[src/rtl/rs_entry_array_pkg.sv]
// Shared types and widths for the reservation-station entry array.
package rv32i_types;

  localparam int unsigned PHYS_W = 6;
  localparam int unsigned ROB_W  = 5;
  localparam int unsigned OP_W   = 4;

  typedef struct packed {
    logic              valid;
    logic [OP_W-1:0]   op;
    logic [PHYS_W-1:0] rs1;
    logic              rs1_rdy;
    logic [PHYS_W-1:0] rs2;
    logic              rs2_rdy;
    logic [PHYS_W-1:0] rd;
    logic [ROB_W-1:0]  rob;
  } rs_entry_t;

  typedef struct packed {
    logic              valid;
    logic [OP_W-1:0]   op;
    logic [PHYS_W-1:0] rs1;
    logic [PHYS_W-1:0] rs2;
    logic [PHYS_W-1:0] rd;
    logic [ROB_W-1:0]  rob;
  } rs_issue_t;

  // Distance from the ROB head; wraps naturally at ROB_W bits.
  function automatic logic [ROB_W-1:0] rob_age(input logic [ROB_W-1:0] x,
                                               input logic [ROB_W-1:0] head);
    return x - head;
  endfunction

endpackage

[src/rtl/rs_entry_array_free_slot_finder.sv]
// Lowest-index free-entry encoder for the reservation station.
module rs_free_slot_finder #(
  parameter int unsigned DEPTH = 8,
  localparam int unsigned IDX_W = $clog2(DEPTH)
) (
  input  logic [DEPTH-1:0] valid_bits,
  output logic [IDX_W-1:0] idx,
  output logic             any_free
);

  always_comb begin
    idx      = '0;
    any_free = 1'b0;
    for (int i = int'(DEPTH) - 1; i >= 0; i--) begin
      if (!valid_bits[i]) begin
        idx      = IDX_W'(i);
        any_free = 1'b1;
      end
    end
  end

endmodule

[src/rtl/rs_entry_array.sv]
// Reservation-station entry storage with CDB wakeup, flush kill and a one-deep issue register.
// Optional macro RS_BYPASS_WAKEUP_EN adds same-cycle CDB wakeup into ready_bits.
module rs_entry_array
  import rv32i_types::*;
#(
  parameter int unsigned RS_DEPTH = 8,
  localparam int unsigned IDX_W = $clog2(RS_DEPTH)
) (
  input  logic                clk,
  input  logic                rst,
  input  logic                disp_valid,
  output logic                disp_ready,
  input  logic [OP_W-1:0]     disp_op,
  input  logic [PHYS_W-1:0]   disp_rs1,
  input  logic [PHYS_W-1:0]   disp_rs2,
  input  logic                disp_rs1_rdy,
  input  logic                disp_rs2_rdy,
  input  logic [PHYS_W-1:0]   disp_rd,
  input  logic [ROB_W-1:0]    disp_rob,
  input  logic                cdb_valid,
  input  logic [PHYS_W-1:0]   cdb_tag,
  input  logic                flush,
  input  logic [ROB_W-1:0]    flush_rob,
  input  logic [ROB_W-1:0]    rob_head,
  output logic [RS_DEPTH-1:0] ready_bits,
  output logic [RS_DEPTH-1:0] valid_bits,
  output logic                wen,
  output logic [IDX_W-1:0]    insert_idx,
  output logic                issue_slot_free,
  input  logic                sel_grant,
  input  logic [IDX_W-1:0]    sel_idx,
  output logic                iss_valid,
  input  logic                iss_ready,
  output logic [OP_W-1:0]     iss_op,
  output logic [PHYS_W-1:0]   iss_rs1,
  output logic [PHYS_W-1:0]   iss_rs2,
  output logic [PHYS_W-1:0]   iss_rd,
  output logic [ROB_W-1:0]    iss_rob
);

  rs_entry_t ent_q [RS_DEPTH];
  rs_entry_t ent_d [RS_DEPTH];
  rs_issue_t iss_q, iss_d;

  logic [RS_DEPTH-1:0] occ, kill, match1, match2;
  logic [ROB_W-1:0]    flush_age;
  logic                any_free, grant_ok;

  rs_free_slot_finder #(
    .DEPTH(RS_DEPTH)
  ) u_finder (
    .valid_bits(occ),
    .idx       (insert_idx),
    .any_free  (any_free)
  );

  always_comb begin
    flush_age = rob_age(flush_rob, rob_head);
    for (int i = 0; i < int'(RS_DEPTH); i++) begin
      occ[i]        = ent_q[i].valid;
      match1[i]     = cdb_valid && (cdb_tag == ent_q[i].rs1);
      match2[i]     = cdb_valid && (cdb_tag == ent_q[i].rs2);
      kill[i]       = flush && occ[i] && (rob_age(ent_q[i].rob, rob_head) > flush_age);
      valid_bits[i] = occ[i] && !kill[i];
`ifdef RS_BYPASS_WAKEUP_EN
      ready_bits[i] = occ[i] && (ent_q[i].rs1_rdy || match1[i]) && (ent_q[i].rs2_rdy || match2[i]);
`else
      ready_bits[i] = occ[i] && ent_q[i].rs1_rdy && ent_q[i].rs2_rdy;
`endif
    end
  end

  assign disp_ready      = any_free && !flush;
  assign wen             = disp_valid && disp_ready;
  assign issue_slot_free = !iss_q.valid || iss_ready;
  // A grant on an entry being killed by this flush is dropped.
  assign grant_ok        = sel_grant && !kill[sel_idx];

  always_comb begin
    ent_d = ent_q;
    for (int i = 0; i < int'(RS_DEPTH); i++) begin
      if (occ[i]) begin
        if (match1[i]) ent_d[i].rs1_rdy = 1'b1;
        if (match2[i]) ent_d[i].rs2_rdy = 1'b1;
      end
      if (kill[i] || (sel_grant && (sel_idx == IDX_W'(i)))) ent_d[i].valid = 1'b0;
      if (wen && (insert_idx == IDX_W'(i))) begin
        ent_d[i].valid   = 1'b1;
        ent_d[i].op      = disp_op;
        ent_d[i].rs1     = disp_rs1;
        ent_d[i].rs1_rdy = disp_rs1_rdy || (cdb_valid && (cdb_tag == disp_rs1));
        ent_d[i].rs2     = disp_rs2;
        ent_d[i].rs2_rdy = disp_rs2_rdy || (cdb_valid && (cdb_tag == disp_rs2));
        ent_d[i].rd      = disp_rd;
        ent_d[i].rob     = disp_rob;
      end
    end

    iss_d = iss_q;
    if (iss_q.valid && iss_ready) iss_d.valid = 1'b0;
    if (flush && iss_q.valid && (rob_age(iss_q.rob, rob_head) > flush_age)) iss_d.valid = 1'b0;
    if (grant_ok) begin
      iss_d.valid = 1'b1;
      iss_d.op    = ent_q[sel_idx].op;
      iss_d.rs1   = ent_q[sel_idx].rs1;
      iss_d.rs2   = ent_q[sel_idx].rs2;
      iss_d.rd    = ent_q[sel_idx].rd;
      iss_d.rob   = ent_q[sel_idx].rob;
    end
  end

  always_ff @(posedge clk) begin
    if (rst) begin
      for (int i = 0; i < int'(RS_DEPTH); i++) ent_q[i] <= '0;
      iss_q <= '0;
    end else begin
      ent_q <= ent_d;
      iss_q <= iss_d;
    end
  end

  assign iss_valid = iss_q.valid;
  assign iss_op    = iss_q.op;
  assign iss_rs1   = iss_q.rs1;
  assign iss_rs2   = iss_q.rs2;
  assign iss_rd    = iss_q.rd;
  assign iss_rob   = iss_q.rob;

  grant_needs_slot: assert property (@(posedge clk) disable iff (rst)
    sel_grant |-> issue_slot_free);
  grant_needs_ready: assert property (@(posedge clk) disable iff (rst)
    sel_grant |-> ready_bits[sel_idx]);

endmodule

[config.mk]
export PLATFORM = ihp-sg13g2
export DESIGN_NAME = rs_entry_array
export DESIGN_NICKNAME = d
export VERILOG_FILES = /design/src/rtl/rs_entry_array_pkg.sv /design/src/rtl/rs_entry_array_free_slot_finder.sv /design/src/rtl/rs_entry_array.sv
export SDC_FILE = /design/constraint.sdc
export NUM_CORES = 1
export LEC_CHECK = 0
export BUFFER_PORTS_ARGS = -buffer_cell sg13g2_buf_2
export CORE_UTILIZATION = 55
export DETAILED_ROUTE_END_ITERATION = 10
export PLACE_DENSITY = 0.75
export SYNTH_ARGS = -nofsm -noshare
export SYNTH_HDL_FRONTEND = slang
export SYNTH_SLANG_ARGS = --single-unit
[constraint.sdc]
create_clock -name clk -period 4.7 [get_ports clk]
set_input_delay 0.705 -clock clk [delete_from_list [all_inputs] [get_ports clk]]
set_output_delay 0.705 -clock clk [all_outputs]
set_load 0.01 [all_outputs]
# Word-level counts from Yosys, hierarchy flattened
# Cells that the tools add are included.
# op_classes
n_eq_ne,32
muxes,72
n_addsub,10
reduce_logical,153
bitwise,1
magnitude_cmp,11
# ops
operator,n
two-way mux 30 bit,8
== test 6 bit,18
binary-select mux 30 bit (select 3 bit),1
logical AND 1 bit,80
nonzero test 2 bit,32
two-way mux 29 bit,2
two-way mux 1 bit,51
subtractor 5 bit,10
> comparator 5 bit,9
AND reduction 2 bit,16
two-way mux 28 bit,1
== test 3 bit (second input constant),8
two-way mux 3 bit,8
== test 3 x 2 -> 1 bit (second input constant),4
logical NOT 1 bit,11
logical OR 1 bit,11
== test 3 x 1 -> 1 bit (second input constant),2
logical NOT 3 bit,2
>= comparator 4 bit (second input constant),1
< comparator 3 x 4 -> 1 bit (second input constant),1
inverter 3 -> 4 bit,1
binary-select mux 1 bit (select 3 bit),1
nonzero test 3 bit,1
# word_totals
wordCells,349
in_bits,55
register_bits,268

# Logic depth before layout (Yosys ltp)
# Gate-level depths: netlist of the first run.
# depth
depth_word,13
depth_mapped,17

# Cells and area by module
# A second synthesis of the first run with hierarchy kept.
# hier_totals
cells_unflattened,1987
area_unflattened_um2,30724.7
# by_module_without_submodules
mod,area_per_inst_um2,seq_area_each_um2,instances,cells_each
rs_entry_array,30585.0,13129.0,1,1971
rs_free_slot_finder,139.7,0.0,1,16

# Worst setup path after synthesis of the first run
# Ideal clock, no wire load.
# synth_path
path_kind,input-to-output
startpoint,in rob_head[0]
endpoint,out valid_bits[3]
setup_slack_ps,2086
path_buffers,2
stages,11
arrival_time_ps,1909
path_cell_list,buf_8 nor2b_2 a21o_2 buf_8 nand2_2 a221oi_1 mux2_2 a221oi_1 a221oi_1 nor2_1 nor2_1
# synth_via
elab_chain_len,5
word_cells_on_any_way,6
# synth_rtl
element,line_no,source
"start, declared",rs_entry_array.sv:24,"input logic [ROB_W-1:0] rob_head,"
subtractor 5 bit,rs_entry_array_pkg.sv:31,return x - head;
> comparator 5 bit *,rs_entry_array.sv:63,"kill[i] = flush && occ[i] && (rob_age(ent_q[i].rob, rob_head) > flush_age);"
logical AND 1 bit *,rs_entry_array.sv:63,
logical NOT 1 bit *,rs_entry_array.sv:64,valid_bits[i] = occ[i] && !kill[i];
logical AND 1 bit *,rs_entry_array.sv:64,
"end, declared",rs_entry_array.sv:26,"output logic [RS_DEPTH-1:0] valid_bits,"
# Mark *: on every way between the ends. The rest lies on a longest branch, timed or not.

# Worst setup path in the final report of the first run
# layout_path
startpoint,in rob_head[2]
endpoint,"reg iss_q, in the netlist iss_rob[2]"
# layout_via
elab_chain_len,7
word_cells_on_any_way,29
# layout_rtl
element,line_no,source
subtractor 5 bit,rs_entry_array_pkg.sv:31,
> comparator 5 bit,rs_entry_array.sv:63,
logical AND 1 bit,rs_entry_array.sv:63,
binary-select mux 1 bit (select 3 bit) *,rs_entry_array.sv:77,assign grant_ok = sel_grant && !kill[sel_idx];
two-way mux 1 bit (not written as such) *,rs_entry_array.sv:77,
logical NOT 1 bit *,rs_entry_array.sv:77,
logical AND 1 bit *,rs_entry_array.sv:77,
"end signal, assigned",rs_entry_array.sv:118,iss_q <= iss_d;
"end, declared",rs_entry_array.sv:43,"rs_issue_t iss_q, iss_d;"
# Mark *: on every way between the ends. The rest lies on a longest branch, timed or not. The select of a mux whose other input is x is not followed.
# A chain may end at the register's enable or synchronous reset.

==> metrics.json, run 1 <==
{
  "critical_path": {
    "worst_ep_arrival_time_ns": 3.78,
    "setup.worst_path.start_class": "primary input",
    "worst_ep_required_time_ns": 4.88,
    "timing_worst_setup_path_type": "in -> reg",
    "setup.reg_to_reg.worst_slack_ns": 1.66,
    "endpoint_kind": "flip-flop",
    "cp_max_fo": 8
  },
  "routing": {
    "wirelength_um": 73600,
    "wl_metal2_um": 38000,
    "drt_iter0_drc": 979,
    "routed-wl-metal4_um": 3740,
    "metal3WireLength_um": 31800,
    "post_drt_wl_per_cell_um": 30.6,
    "remaining_drc_errors": 0,
    "firstDrtPassIters": 5,
    "via_per_inst": 6.39,
    "dr_total_vias": 15378,
    "drtAntennaViolNets": 0
  },
  "floorplanning": {
    "floorplan.die.width_um": 273,
    "initial_core_util_pct": 56.0,
    "fp.coreArea_sq_mm": 0.0557,
    "io_pins": 105,
    "tap_cells": 0,
    "std_cell_rows": 62,
    "dieArea_sq_mm": 0.0746,
    "floorplan.die.height_um": 273
  },
  "global_route": {
    "maximum_number_of_pins_on_one_net_before_global_route_repair": 9,
    "globalRoute.totalOverflow": 0,
    "groute.usage.overall_pct": 12.7,
    "first_pass_grt_wire_length_um": 111000,
    "number_of_global_route_vias_before_repair": 14959,
    "antenna_found_initial": 0
  },
  "layout": {
    "antennaDiodeCount": 0,
    "final-seq-area_sq_mm": 0.0131,
    "multi_input_area_sq_mm": 0.0158,
    "fillCellCount": 2846,
    "drive_above_1_share_pct": 7.28,
    "fin_cells": 2405,
    "final_util_pct": 63.7,
    "total_nets_final": 2455,
    "synthToLayoutAreaGrowth_pct": 13.6
  },
  "sta": {
    "worst_slew_pin_slew_ns": 0.971,
    "setup_viol": 0,
    "max_transition_viols_final": 0,
    "period_needed_ns": 3.60,
    "finalSetupTns_ns": 0,
    "maxClockFrequency_mhz": 278,
    "timing_hold_violations_final": 0,
    "finalClockSkew_ns": 0.0153,
    "rsz0062_at_grt": "false",
    "timing.slew.headroom_pct": 61.3,
    "fin_crit_sh_pct": 76.6,
    "fanout_violations": 0
  },
  "synthesis": {
    "synth.area.top_cells": "dfrbpq_1 (42%), nand2_1 (12%), a21oi_1 (8.4%)",
    "synth-warning-count": 1,
    "synth_area_leader_cell": "dfrbpq_1",
    "syn-instance-count": 2019,
    "synthesized_area_per_cell_sq_um": 15.5,
    "synth_seq_area_share_pct": 42.1,
    "synth_most_common_cell": "nand2_1",
    "yosysUniqueCellTypes": 42,
    "yosys_register_bits": 268,
    "dominantRegCellSynth": "dfrbpq_1",
    "synth_top_cell_area_share_pct": 42.1,
    "synth_area_sq_mm": 0.0312,
    "ys_top_cells_by_count": "nand2_1 (508), a21oi_1 (288), dfrbpq_1 (268), buf_1 (185), xor2_1 (97)"
  },
  "clock_tree": {
    "cts_buffers": 43,
    "clk_pin_slew_worst_paths_ns": 0.02,
    "cts_tree": "done",
    "h-tree-depth": 3,
    "post-cts-setup-buffer-count": 0,
    "cts.path.max_buffers": 3,
    "insertion_delay_ns": 0.31,
    "cts.sink_count": 268,
    "ctsResizeCount": 0,
    "clk_root_buffer_cell": "buf_8",
    "hold_fix_buffers_at_cts": 0
  },
  "placed_design": {
    "dpl.cell_count": 2355,
    "gp_congestion": 0.498,
    "place.port_buffers": 104,
    "dpl.hpwl_um": 57500
  },
  "power_and_ir_drop": {
    "p_leak_nw": 1430,
    "vdd.ir_drop.worst_mv": 5.07,
    "powerDensity_mw_per_mm2": 160
  },
  "flow_run": {
    "max-cap-violations": 0
  },
  "min_path": {
    "worstHoldPathType": "reg -> reg"
  },
  "run_status": {
    "status": "finished clean"
  }
}
-- sequential cells by signal, indices dropped and copies added, names as in the netlist --
name / count
iss_rd: 6
iss_rs2: 6
ent_q: 240
iss_rs1: 6
iss_op: 4
iss_rob: 5
iss_valid: 1
-- metal layers --
layer	track usage, %	part of all wire, %	up-vias
Metal1	-	-	7547
Metal2	32.1	52	7219
Metal3	19.7	43	604
Metal4	0.265	5.1	8
Metal5	0	0.080	-
-- metrics by stage --
step	setup WS, ns	instance area (sq um)	power [mW]	hold WS [ns]
CTS	1.28	35500	5.66	0.295
global placement	1.01	33400	3.58	0.286
floorplan	2.09	33100	3.50	0.273
finish	1.10	35500	5.67	0.296
global route	0.988	35500	5.79	0.311
detailed placement	0.947	33400	3.59	0.288
-- worst paths after layout --
| kind | startpoint | end | cells past startpoint |
|---|---|---|---|
| worst max-delay path | rob_head[2] | iss_rob[2] | 16 |
| worst max register to register | ent_q[120] | iss_rob[2] | 12 |
| worst min register to register | ent_q[55] | ent_q[55] | 2 |
| worst min-delay path | ent_q[55] | ent_q[55] | 2 |
-- layout by cell type, fill, tap and decap left out, types with 2 or more instances in the layout --
cell type / instances
xor2_1: 97
inv_4: 2
nand4_1: 24
dfrbpq_1: 268
buf_1: 199
or2_1: 7
nor2b_2: 3
or4_1: 16
and3_1: 21
xnor2_1: 61
buf_16: 40
nor4_1: 24
and4_1: 2
nor2_1: 47
buf_8: 9
mux2_1: 28
mux4_1: 54
nand2b_1: 61
a22oi_1: 9
a221oi_1: 27
nor2b_1: 58
a21o_1: 6
tiehi: 268
nand2_1: 508
and2_1: 13
a21oi_1: 288
or3_1: 13
nand3_1: 27
buf_2: 106
nand2b_2: 2
nor3_1: 43
nand2_2: 3
a21oi_2: 5
inv_1: 19
nand3b_1: 3
o21ai_1: 39
-- final cells by class --
type	instances	area share [%]
clock buffers	49	5.72
tie cells	268	5.49
multi-input cells	1494	44.6
flip-flops and latches	268	37.0
inverters	20	0.322
clock inverters	1	0.0307
repair buffers	305	6.79
-- power by group --
part | switching (mW) | internal [mW]
sequential | 0.0128 | 3.12
clock | 0.714 | 1.37
combinational | 0.273 | 0.181
total | 0.999 | 4.67
-- kinds of logic after synthesis --
family	Yosys count	share of synthesized area, %
simple gates	878	23.5
compound gates	375	11.6
flops	268	42.1
buf+inv	256	7.20
xor+xnor	158	7.35
mux	83	8.29
other cells	1	0.0233
-- critical path, stage by stage --
cell and delay, ns:
buf_2 0.09, buf_1 0.15, buf_1 0.18, buf_1 0.16, nand2b_1 0.13, nor2b_1 0.13
xnor2_1 0.14, nand3_1 0.13, a221oi_1 0.20, a221oi_1 0.08, or4_1 0.20, nand3b_1 0.06
a221oi_1 0.08, nor2_1 0.74, buf_2 0.39, mux2_1 0.21
Note: power is estimated with default switching activity, not from simulation.
==> run 2, diff against run 1 <==
clock period = 3.6 ns   (was 4.7 ns; I/O delays follow)
==> run 2 against run 1 <==
Clock skew down 0.00079 ns. Sequential power increased by 30%. Combinational power up 31%. Die area unchanged. Hold slack improved by 0.00088 ns. Wire length decreased by 0.77%. First-iteration DRC count rose by 17%. Count of clock-buffer cells in the layout stayed put. Sequential cell count is the same.
==> metrics.json, run 2 (same netlist as run 1, synthesis figures left out) <==
{
  "sta": {
    "worst_slew_pin_slew": {"value": 0.680, "unit": "ns", "change": "-0.291 ns"},
    "finalClockSkew": {"value": 0.0145, "unit": "ns", "change": "-0.000787 ns"},
    "period_needed_ns": 2.96,
    "rsz0062_at_grt": "false",
    "finalSetupTns": {"value": 0, "unit": "ns", "change": "unchanged"},
    "fin_crit_sh_pct": 82.4,
    "timing.slew.headroom": {"value": 72.9, "unit": "%", "change": "+12 points"},
    "maxClockFrequency_mhz": 337,
    "max_transition_viols_final": {"value": 0, "change": "unchanged"},
    "setup_viol": {"value": 0, "change": "unchanged"},
    "timing.final.ws_setup": {"value": 0.635, "unit": "ns", "change": "-0.467 ns"},
    "fanout_violations": {"value": 0, "change": "unchanged"},
    "timing_hold_violations_final": {"value": 0, "change": "unchanged"}
  },
  "layout": {
    "drive_above_1_share": {"value": 7.52, "unit": "%", "change": "+0.24 points"},
    "total_nets_final": {"value": 2457, "change": "+0.081%"},
    "layout_common_cells": "nand2_1 (508), a21oi_1 (288), dfrbpq_1 (268), tiehi (268), buf_1 (195)",
    "layout.cells.most_common": "nand2_1",
    "fillCellCount": {"value": 2829, "change": "-0.60%"},
    "postLayoutCellArea": {"value": 0.0355, "unit": "sq mm", "change": "about the same"},
    "final_util": {"value": 63.7, "unit": "%", "change": "about the same"},
    "multi_input_area": {"value": 0.0158, "unit": "sq mm", "change": "unchanged"},
    "largest_reg_flops": {"value": 240, "change": "unchanged"},
    "largest-register": "ent_q",
    "final-seq-area": {"value": 0.0131, "unit": "sq mm", "change": "unchanged"},
    "antennaDiodeCount": {"value": 0, "change": "unchanged"},
    "synthToLayoutAreaGrowth": {"value": 13.7, "unit": "%", "change": "about the same"}
  },
  "placed_design": {
    "dpl.hpwl": {"value": 56300, "unit": "um", "change": "-2.2%"},
    "place.port_buffers": {"value": 104, "change": "unchanged"},
    "dp_slack": {"value": 0.542, "unit": "ns", "change": "-0.405 ns"},
    "gp_congestion": {"value": 0.496, "change": "-0.52%"},
    "placement.cell_area": {"value": 0.0334, "unit": "sq mm", "change": "about the same"}
  },
  "floorplanning": {
    "io_pins": {"value": 105, "change": "unchanged"},
    "initial_core_util": {"value": 56.0, "unit": "%", "change": "unchanged"},
    "std_cell_rows": {"value": 62, "change": "unchanged"},
    "dieArea": {"value": 0.0746, "unit": "sq mm", "change": "unchanged"},
    "tap_cells": {"value": 0, "change": "unchanged"},
    "floorplan.die.width": {"value": 273, "unit": "um", "change": "unchanged"},
    "floorplan.die.height": {"value": 273, "unit": "um", "change": "unchanged"},
    "fp.coreArea": {"value": 0.0557, "unit": "sq mm", "change": "unchanged"}
  },
  "flow_run": {
    "max-cap-violations": {"value": 0, "change": "unchanged"}
  },
  "critical_path": {
    "series_of_cell_instances_along_the_critical_path": "buf_2 -> buf_1 -> buf_1 -> nand2b_1 -> a221oi_1 -> nor4_1 -> xnor2_1 -> inv_1 -> a221oi_1 -> nor3_1 -> a21oi_1 -> buf_2",
    "cp_max_fo": {"value": 8, "change": "unchanged"},
    "cp_num_buf_inv": {"value": 5, "change": "unchanged"},
    "critical_path.max_stage_delay": {"value": 0.26, "unit": "ns", "change": "-0.48 ns"},
    "endpoint_kind": "output port",
    "cpLargestDelayFamily": "buffers and inverters",
    "slowest_cell_on_crit_path": "nor4_1",
    "worst_ep_arrival_time": {"value": 2.42, "unit": "ns", "change": "-1.36 ns"},
    "worst_ep_required_time": {"value": 3.06, "unit": "ns", "change": "-1.82 ns"},
    "timing_worst_setup_path_type": "in -> out",
    "setup.worst_path.start_class": "primary input"
  },
  "global_route": {
    "groute.usage.overall": {"value": 12.6, "unit": "%", "change": "-0.14 points"},
    "globalRoute.totalOverflow": {"value": 0, "change": "unchanged"},
    "antenna_found_initial": {"value": 0, "change": "unchanged"},
    "first_pass_grt_wire_length": {"value": 110000, "unit": "um", "change": "-0.83%"},
    "maximum_number_of_pins_on_one_net_before_global_route_repair": {"value": 9, "change": "unchanged"},
    "number_of_global_route_vias_before_repair": {"value": 14934, "change": "-0.17%"}
  },
  "clock_tree": {
    "cts.path.max_buffers": {"value": 3, "change": "unchanged"},
    "clk_root_buffer_cell": "buf_8",
    "clk_pin_slew_worst_paths": {"value": 0.03, "unit": "ns", "change": "about the same"},
    "cts.sink_count": {"value": 268, "change": "unchanged"},
    "ctsResizeCount": {"value": 0, "change": "unchanged"},
    "cts_buffers": {"value": 43, "change": "unchanged"},
    "post-cts-setup-buffer-count": {"value": 0, "change": "unchanged"},
    "cts_tree": "done",
    "h-tree-depth": {"value": 3, "change": "unchanged"},
    "insertion_delay": {"value": 0.31, "unit": "ns", "change": "about the same"},
    "hold_fix_buffers_at_cts": {"value": 0, "change": "unchanged"}
  },
  "power_and_ir_drop": {
    "powerDensity": {"value": 209, "unit": "mW/mm^2", "change": "+31%"},
    "p_leak": {"value": 1440, "unit": "nW", "change": "+0.34%"},
    "vdd.ir_drop.worst": {"value": 8.16, "unit": "mV", "change": "+61%"}
  },
  "routing": {
    "wirelength": {"value": 73000, "unit": "um", "change": "-0.77%"},
    "dr_total_vias": {"value": 15456, "change": "+0.51%"},
    "firstDrtPassIters": {"value": 5, "change": "unchanged"},
    "drt_iter0_drc": {"value": 1147, "change": "+17%"},
    "post_drt_wl_per_cell": {"value": 30.3, "unit": "um", "change": "-0.85%"},
    "via_per_inst": {"value": 6.42, "change": "+0.42%"},
    "drtAntennaViolNets": {"value": 0, "change": "unchanged"},
    "remaining_drc_errors": {"value": 0, "change": "unchanged"}
  },
  "min_path": {
    "worstHoldPathType": "reg -> reg"
  },
  "run_status": {
    "status": "finished clean"
  }
}
[run 2: cell count changes in the layout (fill, tap and decap cells not counted), sizes merged]
cell,before,now
buf,354,356
[run 2: final timing paths]
| check | start | endpoint | slack [ns] | depth (start not counted) |
|---|---|---|---|---|
| worst max register to register | ent_q[120] | iss_rs2[2] | 1.05 | 13 |
| worst max-delay path | rob_head[3] | valid_bits[6] | 0.64 | 12 |
| worst min register to register | ent_q[236] | ent_q[236] | 0.30 | 2 |
| worst min-delay path | ent_q[236] | ent_q[236] | 0.30 | 2 |
[run 2: power by group]
| group | total, mW | switching (mW) | internal, mW |
|---|---|---|---|
| Clock | 2.74 | 0.942 | 1.79 |
| Combinational | 0.594 | 0.357 | 0.237 |
| Sequential | 4.08 | 0.0157 | 4.07 |
[run 2: metrics by stage]
step,instances,total power [mW],hold slack (ns)
after detailed placement,2357,4.69,0.290
after floorplan,2286,4.57,0.273
final,2407,7.41,0.296
after global routing,2407,7.57,0.309
after global placement,2357,4.68,0.283
after CTS,2407,7.40,0.296
[run 2: final cells by class]
| class | count | share of cell area [%] |
|---|---|---|
| multi-input cells | 1494 | 44.6 |
| flip-flops and latches | 268 | 37.0 |
| repair buffers | 307 | 6.87 |
| clock buffers | 49 | 5.71 |
| tie cells | 268 | 5.48 |
| inverters | 20 | 0.322 |
| clock inverters | 1 | 0.0307 |
[run 2: routing by layer]
layer | vias to the layer above | wire, um | track usage, %
Metal4 | 9 | 3830 | 0.184
Metal1 | 7543 | - | -
Metal2 | 7286 | 37400 | 31.7
Metal5 | - | 78 | 0
Metal3 | 618 | 31700 | 19.6
[run 2: worst min-delay path, cell delays in order, from the launching register on]
cell      delay (ns)
dfrbpq_1        0.17
nand2_1         0.04
a21oi_1         0.05
==> run 3, diff against run 2 <==
ABC_AREA = 1   (was not set)
clock period = 2.8 ns   (was 3.6 ns; I/O delays follow)
==> run 3 against run 2 <==
Global-route usage grew 0.10 points. Hold slack lost 0.019 ns. Critical path depth grew 1. Design area shrank 3.6%. Die area shrank 4.1%. Critical endpoint is now valid_bits[0]. Largest cell class unchanged.
==> metrics.json, run 3 <==
{
  "layout": {
    "final_util": {"value": 64.0, "unit": "%", "change": "+0.26 points"},
    "fillCellCount": {"value": 2829, "change": "unchanged"},
    "layout_common_cells": "a21oi_1 (269), dfrbpq_1 (268), tiehi (268)",
    "antennaDiodeCount": {"value": 0, "change": "unchanged"},
    "drive_above_1_share": {"value": 10.0, "unit": "%", "change": "+2.5 points"},
    "final-seq-area": {"value": 0.0131, "unit": "sq mm", "change": "unchanged"},
    "synthToLayoutAreaGrowth_pct": 15.0,
    "total_nets_final": {"value": 2540, "change": "+3.4%"},
    "fin_cells": {"value": 2490, "change": "+3.4%"},
    "multi_input_area": {"value": 0.0137, "unit": "sq mm", "change": "-14%"},
    "layout.cells.most_common": "a21oi_1",
    "largest_reg_flops": {"value": 240, "change": "unchanged"},
    "largest-register": "ent_q",
    "postLayoutCellArea": {"value": 0.0342, "unit": "sq mm", "change": "-3.6%"}
  },
  "critical_path": {
    "setup.worst_path.start_class": "primary input",
    "critical_path.max_stage_delay": {"value": 0.20, "unit": "ns", "change": "-0.06 ns"},
    "worst_ep_required_time": {"value": 2.38, "unit": "ns", "change": "-0.68 ns"},
    "slowest_cell_on_crit_path": "a21oi_1",
    "endpoint_kind": "output port",
    "timing.critical_path.to": "valid_bits[0]",
    "cpLargestDelayFamily": "buffers and inverters",
    "setup.reg_to_reg.worst_slack": {"value": 0.52, "unit": "ns", "change": "-0.53 ns"},
    "timing_worst_setup_path_type": "in -> out",
    "rr_endpoint": "ent_q[37]",
    "worst_ep_arrival_time": {"value": 1.94, "unit": "ns", "change": "-0.48 ns"},
    "crit_start": "rob_head[1]",
    "crit_path_frequent_cell": "nand2_1",
    "reg2reg_from": "ent_q[239]",
    "worst-r2r-cell-count": {"value": 9, "change": "-4"},
    "cp_max_fo": {"value": 8, "change": "unchanged"},
    "number_of_stages_on_the_worst_setup_path": {"value": 13, "change": "+1"},
    "series_of_cell_instances_along_the_critical_path": "buf_2 -> buf_1 -> xnor2_1 -> buf_1 -> xnor2_1 -> nor2b_1 -> a21oi_2 -> nand2_1 -> nand2_1 -> nand2_1 -> nand3_1 -> a21oi_1 -> buf_2",
    "cp_num_buf_inv": {"value": 4, "change": "-1"}
  },
  "clock_tree": {
    "ctsResizeCount": {"value": 0, "change": "unchanged"},
    "clk_root_buffer_cell": "buf_8",
    "hold_fix_buffers_at_cts": {"value": 0, "change": "unchanged"},
    "cts.sink_count": {"value": 268, "change": "unchanged"},
    "cts_tree": "done",
    "post-cts-setup-buffer-count": {"value": 0, "change": "unchanged"},
    "clk_pin_slew_worst_paths": {"value": 0.03, "unit": "ns", "change": "about the same"},
    "cts.path.max_buffers": {"value": 3, "change": "unchanged"},
    "insertion_delay": {"value": 0.31, "unit": "ns", "change": "about the same"},
    "cts_buffers": {"value": 43, "change": "unchanged"},
    "h-tree-depth": {"value": 3, "change": "unchanged"}
  },
  "synthesis": {
    "yosysUniqueCellTypes": {"value": 34, "change": "-19%"},
    "syn-instance-count": {"value": 2049, "change": "+1.5%"},
    "synth_seq_area_share": {"value": 44.2, "unit": "%", "change": "+2.1 points"},
    "ys_top_cells_by_count": "a21oi_1 (269), dfrbpq_1 (268), nand2_1 (254), o21ai_1 (249), inv_1 (153)",
    "yosys_register_bits": {"value": 268, "change": "unchanged"},
    "synth_most_common_cell": "a21oi_1",
    "synthesized_area_per_cell": {"value": 14.5, "unit": "sq um", "change": "-6.1%"},
    "synth-warning-count": {"value": 1, "change": "unchanged"},
    "synth_area_leader_cell": "dfrbpq_1",
    "dominantRegCellSynth": "dfrbpq_1",
    "synth.area.top_cells": "dfrbpq_1 (44%), a21oi_1 (8.2%), o21ai_1 (7.6%)",
    "synth_top_cell_area_share": {"value": 44.2, "unit": "%", "change": "+2.1 points"},
    "synth_area": {"value": 0.0297, "unit": "sq mm", "change": "-4.7%"}
  },
  "floorplanning": {
    "fp.coreArea": {"value": 0.0535, "unit": "sq mm", "change": "-4.0%"},
    "initial_core_util": {"value": 55.6, "unit": "%", "change": "-0.42 points"},
    "dieArea": {"value": 0.0716, "unit": "sq mm", "change": "-4.1%"},
    "tap_cells": {"value": 0, "change": "unchanged"},
    "floorplan.die.width": {"value": 268, "unit": "um", "change": "-2.1%"},
    "io_pins": {"value": 105, "change": "unchanged"},
    "std_cell_rows": {"value": 61, "change": "-1.6%"},
    "floorplan.die.height": {"value": 268, "unit": "um", "change": "-2.1%"}
  },
  "global_route": {
    "maximum_number_of_pins_on_one_net_before_global_route_repair": {"value": 9, "change": "unchanged"},
    "number_of_global_route_vias_before_repair": {"value": 15316, "change": "+2.6%"},
    "first_pass_grt_wire_length": {"value": 108000, "unit": "um", "change": "-1.7%"},
    "antenna_found_initial": {"value": 0, "change": "unchanged"},
    "globalRoute.totalOverflow": {"value": 0, "change": "unchanged"},
    "groute.usage.overall": {"value": 12.7, "unit": "%", "change": "+0.10 points"}
  },
  "power_and_ir_drop": {
    "vdd.ir_drop.worst": {"value": 5.19, "unit": "mV", "change": "-36%"},
    "p_leak": {"value": 1370, "unit": "nW", "change": "-4.8%"},
    "powerDensity": {"value": 283, "unit": "mW/mm^2", "change": "+35%"},
    "design_power_total": {"value": 9.68, "unit": "mW", "change": "+31%"}
  },
  "placed_design": {
    "placement.cell_area": {"value": 0.0322, "unit": "sq mm", "change": "-3.8%"},
    "gp_congestion": {"value": 0.575, "change": "+16%"},
    "dpl.cell_count": {"value": 2440, "change": "+3.5%"},
    "dpl.hpwl": {"value": 55700, "unit": "um", "change": "-1.0%"},
    "place.port_buffers": {"value": 104, "change": "unchanged"}
  },
  "run_status": {
    "status": "finished clean"
  },
  "sta": {
    "finalClockSkew": {"value": 0.00727, "unit": "ns", "change": "-0.00723 ns"},
    "fanout_violations": {"value": 0, "change": "unchanged"},
    "setup_viol": {"value": 0, "change": "unchanged"},
    "max_transition_viols_final": {"value": 0, "change": "unchanged"},
    "timing_hold_violations_final": {"value": 0, "change": "unchanged"},
    "fin_crit_sh_pct": 84.4,
    "worst_slew_pin_slew": {"value": 0.802, "unit": "ns", "change": "+0.122 ns"},
    "finalSetupTns": {"value": 0, "unit": "ns", "change": "unchanged"},
    "period_needed_ns": 2.36,
    "timing.slew.headroom": {"value": 68.0, "unit": "%", "change": "-4.9 points"},
    "maxClockFrequency_mhz": 423,
    "rsz0062_at_grt": "false"
  },
  "flow_run": {
    "max-cap-violations": {"value": 0, "change": "unchanged"}
  },
  "routing": {
    "dr_total_vias": {"value": 15702, "change": "+1.6%"},
    "drt_iter0_drc": {"value": 1076, "change": "-6.2%"},
    "firstDrtPassIters": {"value": 5, "change": "unchanged"},
    "drtAntennaViolNets": {"value": 0, "change": "unchanged"},
    "via_per_inst": {"value": 6.31, "change": "-1.8%"},
    "remaining_drc_errors": {"value": 0, "change": "unchanged"},
    "wirelength": {"value": 70500, "unit": "um", "change": "-3.5%"},
    "post_drt_wl_per_cell": {"value": 28.3, "unit": "um", "change": "-6.7%"}
  },
  "min_path": {
    "worstHoldPathType": "in -> reg"
  }
}
## run 3: layout make-up
| class | instances | share of cell area [%] |
|---|---|---|
| inverters | 157 | 2.54 |
| clock buffers | 49 | 5.93 |
| multi-input cells | 1427 | 39.9 |
| tie cells | 268 | 5.69 |
| flip-flops and latches | 268 | 38.4 |
| clock inverters | 1 | 0.0318 |
| repair buffers | 320 | 7.51 |
## run 3: worst min path at each step
stage,start,end,slack [ns],cells after the start
CTS,rst,ent_q[198],0.24,2
global route,rst,ent_q[198],0.25,2
detailed placement,ent_q[191],ent_q[191],0.30,2
global placement,ent_q[78],ent_q[78],0.30,2
floorplan,ent_q[168],ent_q[168],0.28,2
finish,rst,ent_q[198],0.28,2
## run 3: worst register-to-register path: cells and delay by family, from the launching register on
kind,cells,stage delay [ns]
AOI/OAI and AO/OA,2,0.18
buffers and inverters,3,0.64
and+or+nand+nor,4,1.06
DFF,1,0.27
## run 3: layer usage
metal | global-route usage [%] | routed length [um] | vias up
Metal2 | 29.2 | 31900 | 7201
Metal3 | 21.4 | 33600 | 682
Metal1 | - | - | 7796
Metal4 | 0.724 | 4620 | 23
Metal5 | 0.129 | 357 | -
## run 3: logic make-up after synthesis
family / share of synthesized area (%)
flip-flops: 44.2
buffers and inverters: 9.91
XOR/XNOR: 5.37
other: 0.0244
AND/OR/NAND/NOR: 18.6
AO/OA/AOI/OAI: 22.0
## run 3: power breakdown
group	switching, mW	internal [mW]
combinational	0.565	0.299
clock	1.19	2.31
sequential	0.0393	5.28
## run 3: metrics by stage
| step | worst slack, ns | hold WS (ns) |
|---|---|---|
| floorplan | 0.810 | 0.285 |
| global placement | 0.361 | 0.304 |
| detailed placement | 0.294 | 0.301 |
| CTS | 0.443 | 0.243 |
| global route | 0.218 | 0.245 |
| finish | 0.437 | 0.277 |
